### config.mk
export PLATFORM = asap7
export DESIGN_NAME = led_frame_arbiter
export DESIGN_NICKNAME = d
export VERILOG_FILES = /design/src/rtl/led_frame_arbiter.sv
export SDC_FILE = /design/constraint.sdc
export NUM_CORES = 2
export LEC_CHECK = 0
export BUFFER_PORTS_ARGS = -buffer_cell BUFx3_ASAP7_75t_R
export CAP_MARGIN = 20
export CORE_MARGIN = 1
export CORE_UTILIZATION = 38
export CORNER = TC
export DETAILED_ROUTE_END_ITERATION = 8
export PLACE_DENSITY = 0.54
export SKIP_LAST_GASP = 1
export SYNTH_ARGS = -nofsm -noshare
export SYNTH_HDL_FRONTEND = slang
export SYNTH_SLANG_ARGS = --single-unit
### constraint.sdc
# times in ps, capacitances in fF
create_clock -name CLK -period 730 [get_ports CLK]
set_input_delay 109.5 -clock CLK [delete_from_list [all_inputs] [get_ports CLK]]
set_output_delay 109.5 -clock CLK [all_outputs]
set_load 10 [all_outputs]
### src/rtl/led_frame_arbiter.sv
// Double-buffered 16x16 red/green frame store for the LED array. Two row writers
// share the back buffer through a round-robin arbiter; swap presents it and optionally clears the new back buffer.
module led_frame_arbiter #(
  parameter bit          CLR_ON_SWAP = 1'b1,
  parameter int unsigned ROWS        = 16
) (
  input  logic                 CLK,
  input  logic                 RST,
  input  logic                 req0_valid,
  input  logic [3:0]           req0_row,
  input  logic [15:0]          req0_red,
  input  logic [15:0]          req0_green,
  output logic                 req0_ready,
  input  logic                 req1_valid,
  input  logic [3:0]           req1_row,
  input  logic [15:0]          req1_red,
  input  logic [15:0]          req1_green,
  output logic                 req1_ready,
  input  logic                 swap_req,
  output logic                 busy,
  output logic                 frame_done,
  output logic [7:0]           frame_count,
  output logic [ROWS*16-1:0]   disp_red,
  output logic [ROWS*16-1:0]   disp_green
);

  localparam int unsigned ROW_W = 16;
  localparam int unsigned IDX_W = 4;
  localparam int unsigned BUF_W = ROWS * ROW_W;

  localparam logic [1:0] ST_ACCEPT = 2'd0;
  localparam logic [1:0] ST_SWAP   = 2'd1;
  localparam logic [1:0] ST_CLEAR  = 2'd2;

  logic [1:0]       state;
  logic [1:0]       state_next;
  logic             swap_pending;
  logic             pending_next;
  logic             last_grant;
  logic             grant0_c;
  logic             grant1_c;
  logic [IDX_W-1:0] clr_row;
  logic [BUF_W-1:0] back_red;
  logic [BUF_W-1:0] back_green;

  // Next state, swap-pending tracking and round-robin grant.
  always_comb begin
    state_next   = state;
    pending_next = swap_pending;
    grant0_c     = 1'b0;
    grant1_c     = 1'b0;
    case (state)
      ST_ACCEPT: begin
        if (swap_req || swap_pending) begin
          state_next   = ST_SWAP;
          pending_next = 1'b0;
        end else begin
          grant0_c = req0_valid && (!req1_valid || last_grant);
          grant1_c = req1_valid && (!req0_valid || !last_grant);
        end
      end
      ST_SWAP: begin
        if (swap_req) pending_next = 1'b1;
        state_next = CLR_ON_SWAP ? ST_CLEAR : ST_ACCEPT;
      end
      ST_CLEAR: begin
        if (swap_req) pending_next = 1'b1;
        if (clr_row == IDX_W'(ROWS - 1)) state_next = ST_ACCEPT;
      end
      default: state_next = ST_ACCEPT;
    endcase
  end

  assign req0_ready = grant0_c;
  assign req1_ready = grant1_c;

  always_ff @(posedge CLK) begin
    if (RST) begin
      state        <= ST_ACCEPT;
      swap_pending <= 1'b0;
      busy         <= 1'b0;
    end else begin
      state        <= state_next;
      swap_pending <= pending_next;
      busy         <= (state_next != ST_ACCEPT) || pending_next;
    end
  end

  // Frame storage: disp_* hold the front buffer, so a swap exchanges contents.
  always_ff @(posedge CLK) begin
    if (RST) begin
      back_red    <= '0;
      back_green  <= '0;
      disp_red    <= '0;
      disp_green  <= '0;
      last_grant  <= 1'b1;
      clr_row     <= '0;
      frame_done  <= 1'b0;
      frame_count <= '0;
    end else begin
      frame_done <= 1'b0;
      if (grant0_c) begin
        back_red[ROW_W*req0_row +: ROW_W]   <= req0_red;
        back_green[ROW_W*req0_row +: ROW_W] <= req0_green;
        last_grant <= 1'b0;
      end else if (grant1_c) begin
        back_red[ROW_W*req1_row +: ROW_W]   <= req1_red;
        back_green[ROW_W*req1_row +: ROW_W] <= req1_green;
        last_grant <= 1'b1;
      end
      if (state == ST_SWAP) begin
        disp_red    <= back_red;
        disp_green  <= back_green;
        back_red    <= disp_red;
        back_green  <= disp_green;
        frame_done  <= 1'b1;
        frame_count <= frame_count + 8'd1;
        clr_row     <= '0;
      end
      if (state == ST_CLEAR) begin
        back_red[ROW_W*clr_row +: ROW_W]   <= '0;
        back_green[ROW_W*clr_row +: ROW_W] <= '0;
        clr_row <= clr_row + IDX_W'(1);
      end
    end
  end

endmodule

Word level (Yosys, flattened, before mapping)

Index checks and enable logic that the tools add are counted.

Flip-flop bits (word level): 1042
Input bits: 77
Output and inout port bits: 524
Word-level logic and storage cells: 72

$add $sub $neg: 5
Eq/ne operators: 3
Shifts and indexed selects: 8
Multiplexer cells: 31
Reduce and logical (&&, ||, !) cells: 14

Operator list:

| kind                                                           | number |
|---|---|
| 2-to-1 mux 256 bit                                             | 10 |
| bitwise mux 256 bit                                            | 6 |
| variable part select 16 x 34 -> 256 bit                        | 4 |
| variable shift 16 x 34 -> 256 bit (first input constant)       | 3 |
| variable part select 16 x 34 -> 256 bit (first input constant) | 1 |
| negation 8 -> 34 bit                                           | 3 |
| 2-to-1 mux 1 bit                                               | 9 |
| adder 8 x 1 -> 8 bit (second input constant)                   | 1 |
| 2-to-1 mux 4 bit                                               | 2 |
| case mux 2 bit (3 select lines)                                | 1 |
| nonzero test 2 bit                                             | 3 |
| adder 4 x 1 -> 4 bit (second input constant)                   | 1 |
| == test 4 bit (second input constant)                          | 1 |
| logical OR 1 bit                                               | 4 |
| 2-to-1 mux 2 bit                                               | 2 |
| zero test 1 bit                                                | 3 |
| == test 2 x 1 -> 1 bit (second input constant)                 | 1 |
| == test 2 bit (second input constant)                          | 1 |
| logical AND 1 bit                                              | 2 |
| zero test 2 bit                                                | 1 |
| case mux 1 bit (2 select lines)                                | 1 |
| OR reduction 2 bit                                             | 1 |

Longest topological paths before layout

Depth after elaboration: 11
Depth in mapped cells: 9
Gate-level depth less buffers: 7

Worst setup path before layout

OpenSTA, ideal clock, no wires.

Path type: input port to output port
Start: input req0_valid
End: output req0_ready
Data arrival time: 294.1 ps
Data required time: 620.5 ps
Setup slack: 326.4 ps
Stages on the path: 7
Path buffers: 3
Path through: INVx2 > AO21x1 > BUFx3 > OR3x1 > INVx2 > BUFx2 > BUFx2

Longest elaborated chain between the ends: 3

Ends and longest elaborated chain:

| item              | RTL line | source |
|---|---|---|
| start, declared   | 9        | `input logic req0_valid,` |
| logical AND 1 bit | 58       | `grant0_c = req0_valid && (!req1_valid \|\| last_grant);` |
| 2-to-1 mux 1 bit  | 54       | `if (swap_req \|\| swap_pending) begin` |
| 2-to-1 mux 1 bit  | 52       | `case (state)` |
| end, declared     | 13       | `output logic req0_ready,` |

No other way between the ends.

Worst setup path after layout

Start: register state[0]
End: register back_green[211]

Longest elaborated chain between the ends: 8
Elaborated cells on any way between the ends: 11
Those cells by class: eq/ne (2); mux (8); reduce/logical (1)

Ends and longest elaborated chain:

| item                          | RTL line | source |
|---|---|---|
| start, declared               | 35       | `logic [1:0] state;` |
| start signal, assigned        | 83       | `state <= state_next;` |
| zero test 2 bit               | 52       |  |
| 2-to-1 mux 1 bit              | 52       |  |
| 2-to-1 mux 256 bit            | 106      | `end else if (grant1_c) begin` |
| 2-to-1 mux 256 bit            | 102      | `if (grant0_c) begin` |
| 2-to-1 mux 256 bit            | 111      | `if (state == ST_SWAP) begin` |
| 2-to-1 mux 256 bit            | 91       | `if (RST) begin` |
| bitwise mux 256 bit           | 122      | `back_green[ROW_W*clr_row +: ROW_W] <= '0;` |
| 2-to-1 mux 256 bit *          | 120      | `if (state == ST_CLEAR) begin` |
| end signal, assigned by index | 104      | `back_green[ROW_W*req0_row +: ROW_W] <= req0_green;` |
| end signal, assigned by index | 108      | `back_green[ROW_W*req1_row +: ROW_W] <= req1_green;` |
| end signal, assigned          | 115      | `back_green <= disp_green;` |
| end, declared                 | 44       | `logic [BUF_W-1:0] back_green;` |

Every way passes the cells marked *; elsewhere a longest branch is shown, timed or not. The select of a mux whose other input is x is not followed.
A chain may end at the register's enable or synchronous reset.

==> flow_summary_export.csv <==
group,metric,value,unit
pwr,leakage,859,nW
pwr,swShare,32.5,%
floorplan,start_util,38.1,%
finish,drive_above_1_share,30.8,%
placed_design,place_congestion,0.578,
pwr,combPwrFrac,28.4,%
clocking,cts_max_level,2,
synth,ys_seq_area_share,34.9,%
critical_path,startpoint_type,"flip-flop",
global_routing,grt_usage,15.3,%
route,postRouteAntennaNets,0,
critical_path,critPathRequiredTime,821,ps
global_routing,grt_pass1_wl,45500,um
synth,synth_flop_cell,"DFFHQNx1",
placed_design,dpl_cell_area,885,sq um
synth,synth_top_area_share,34.9,%
synth,avgSynthCellArea,0.122,sq um
timing,drv_slew,0,
synth,netlist_area,871,sq um
route,viasPerCell,10.1,
synth,synth_warnings,1,
finish,multi_input_area,462,sq um
floorplan,die-area,2490,sq um
pwr,netSwitchingPower,1.69,mW
pwr,powerDensity,5650,nW/um^2
clocking,cts_tree,"built",
synth,synth.most_common_cell,"DFFHQNx1",
placed_design,port_buffers,600,
finish,nets,7147,
timing,worstMarginPinSlew,316,ps
clocking,clk_latency,104,ps
route,wl_per_cell,4.44,um
status,status,"complete, no violations",
critical_path,rr_worst_depth,5,
finish,fillers,11200,
job,cap_violations,0,
floorplan,die_x,49.9,um
clocking,cts_buffers,61,
synth,async_flop_share,0,%
route,drt_pre_antenna_iters,5,
pwr,ir_drop,3.09,mV
synth,ys_top_cells_by_count,"DFFHQNx1, INVx1, BUFx2",
timing,finClkSkew,13.8,ps
route,wl,33600,um
clocking,cts_resized,0,
floorplan,die_h,49.9,um
finish,fin_area,920,sq um
critical_path,worstSetupEndpointType,"flip-flop",
critical_path,arrival,635,ps
min_path,holdPathStages,1,
min_path,hp-class,"flip-flop to flip-flop",
floorplan,coreArea,2290,sq um
synth,ys_types,35,
clocking,clockBufferDepth,3,
route,vias,76100,
synth,yosys.area.top_type,"DFFHQNx1",
pwr,power.share.clock,32.0,%
synth,ys_seq_elements,1042,
global_routing,grt_max_degree,211,
timing,period_share,74.6,%
timing,tns,0,ps
clocking,cts_setup_buffers,0,
global_routing,grt_overflow,0,
finish,area_growth_syn_to_layout,5.64,%
timing,finalSetupViolCount,0,
finish,ff_latch_area,304,sq um
finish,antenna_cells,0,
floorplan,ios,601,
critical_path,worstPathMaxFanout,58,
route,first_iter_violations,2166,
pwr,p_int,3.51,mW
timing,min_period,544,ps
synth,ys_top_cells_by_area,"DFFHQNx1, OA211x2, BUFx2, OR3x1, AO32x1",
route,drc,0,
clocking,root_buffer,"BUFx16f",
global_routing,grt_pass1_vias,63100,
timing,hold_viol_final,0,
synth,syn_inst,7157,
clocking,hold_buffers,0,
floorplan,placementRows,177,
pwr,seq_power_share,39.6,%
clocking,clock_sinks,1042,
timing,maxSlewHeadroom,1.35,%
timing,fmax,1.84,GHz
critical_path,criticalPathCategory,"flip-flop to flip-flop",
placed_design,place_hpwl,20100,um
timing,rsz0062_at_grt,"no",
clocking,clk_pin_slew,17,ps
synth,syn_nets,7234,
## metrics by stage
step           hold slack (ps)  setup slack, ps  util (%)  total power, mW  std cells
6_report                  46.4              186      40.3             5.20       7563
5_1_grt                   44.2              176      40.3             5.30       7563
4_1_cts                   31.5              176      40.2             5.19       7561
3_5_place_dp              51.8              156      38.7             3.57       7448
3_3_place_gp              51.8              156      38.7             3.56       7448
2_1_floorplan             50.6              326         -             3.28       7157
## sequential cells by signal, indices dropped and copies added (netlist names)
register,flops
swap_pending,1
back_red,256
disp_red,256
frame_count,8
busy,1
last_grant,1
disp_green,256
state,2
back_green,256
frame_done,1
clr_row,4
## critical path: stages (launching register included)
cell,delay (ps)
DFFHQNx3,114
BUFx3,85
AND3x1,68
AOI211x1,119
BUFx3,71
AO32x1,38
## metal layers
| layer | global-route usage [%] | share of wire [%] | wire (um) |
|---|---|---|---|
| M7 | 0.0288 | 0.024 | 8 |
| M6 | 0.00985 | 0.0089 | 3 |
| M5 | 3.49 | 3.8 | 1260 |
| M4 | 6.10 | 14 | 4840 |
| M3 | 30.6 | 47 | 15800 |
| M2 | 34.5 | 35 | 11700 |
## power groups by stage
stage | Combinational, mW | Clock, mW | Sequential [mW]
after global placement | 1.45 | 0 | 2.11
after global routing | 1.52 | 1.72 | 2.06
after floorplan | 1.18 | 0 | 2.10
after detailed placement | 1.46 | 0 | 2.11
final | 1.48 | 1.67 | 2.06
after CTS | 1.46 | 1.67 | 2.06
## path summary, 6_finish.rpt
kind | to | slack (ps) | startpoint
worst max register to register | back_green[211]$_SDFF_PP0_ | 186 | state[0]$_SDFF_PP0_
worst min-delay path | back_green[138]$_SDFF_PP0_ | 46 | disp_green[138]$_SDFFE_PP0P_
worst min register to register | back_green[138]$_SDFF_PP0_ | 46 | disp_green[138]$_SDFFE_PP0P_
worst max-delay path | back_green[211]$_SDFF_PP0_ | 186 | state[0]$_SDFF_PP0_
## layout by cell type, fill, tap and decap left out, drive strengths merged
cell type  Yosys  layout
XNOR2          4       4
NOR3           1       1
OR4          110     110
OA21         203     203
AND5          96      96
AO221        113     113
AO22          43      43
OAI21         13      13
AND4         175     175
OAI22        112     112
AND2         298     298
BUF          876     829
AOI221         5       5
AO21         428     428
AO211         66      66
OR5           53      53
NAND2        373     373
NOR2         330     330
DFFHQN      1042    1042
CKINVDC        0       1
OR2            4       4
AOI21         35      35
INV          899     908
OA211        683     683
AO32         347     347
OR3          541     541
OA22          32      32
AOI211        91      91
AND3         136     136
OA222         48      48
## cell type report
| type | instances | share of cell area (%) |
|---|---|---|
| Tap cell | 443 | 1.40 |
| Multi-Input combinational cell | 4340 | 50.2 |
| Inverter | 899 | 4.30 |
| Clock inverter | 10 | 0.119 |
| Clock buffer | 103 | 3.59 |
| Sequential cell | 1042 | 33.0 |
| Timing Repair Buffer | 726 | 7.34 |
## cells by family after synthesis
family	Yosys count	synth area share [%]
xor+xnor	4	0.0736
buf+inv	1775	12.1
simple gates	2117	22.3
flops	1042	34.9
compound gates	2219	30.7
Note: power is estimated with default switching activity, not from simulation.
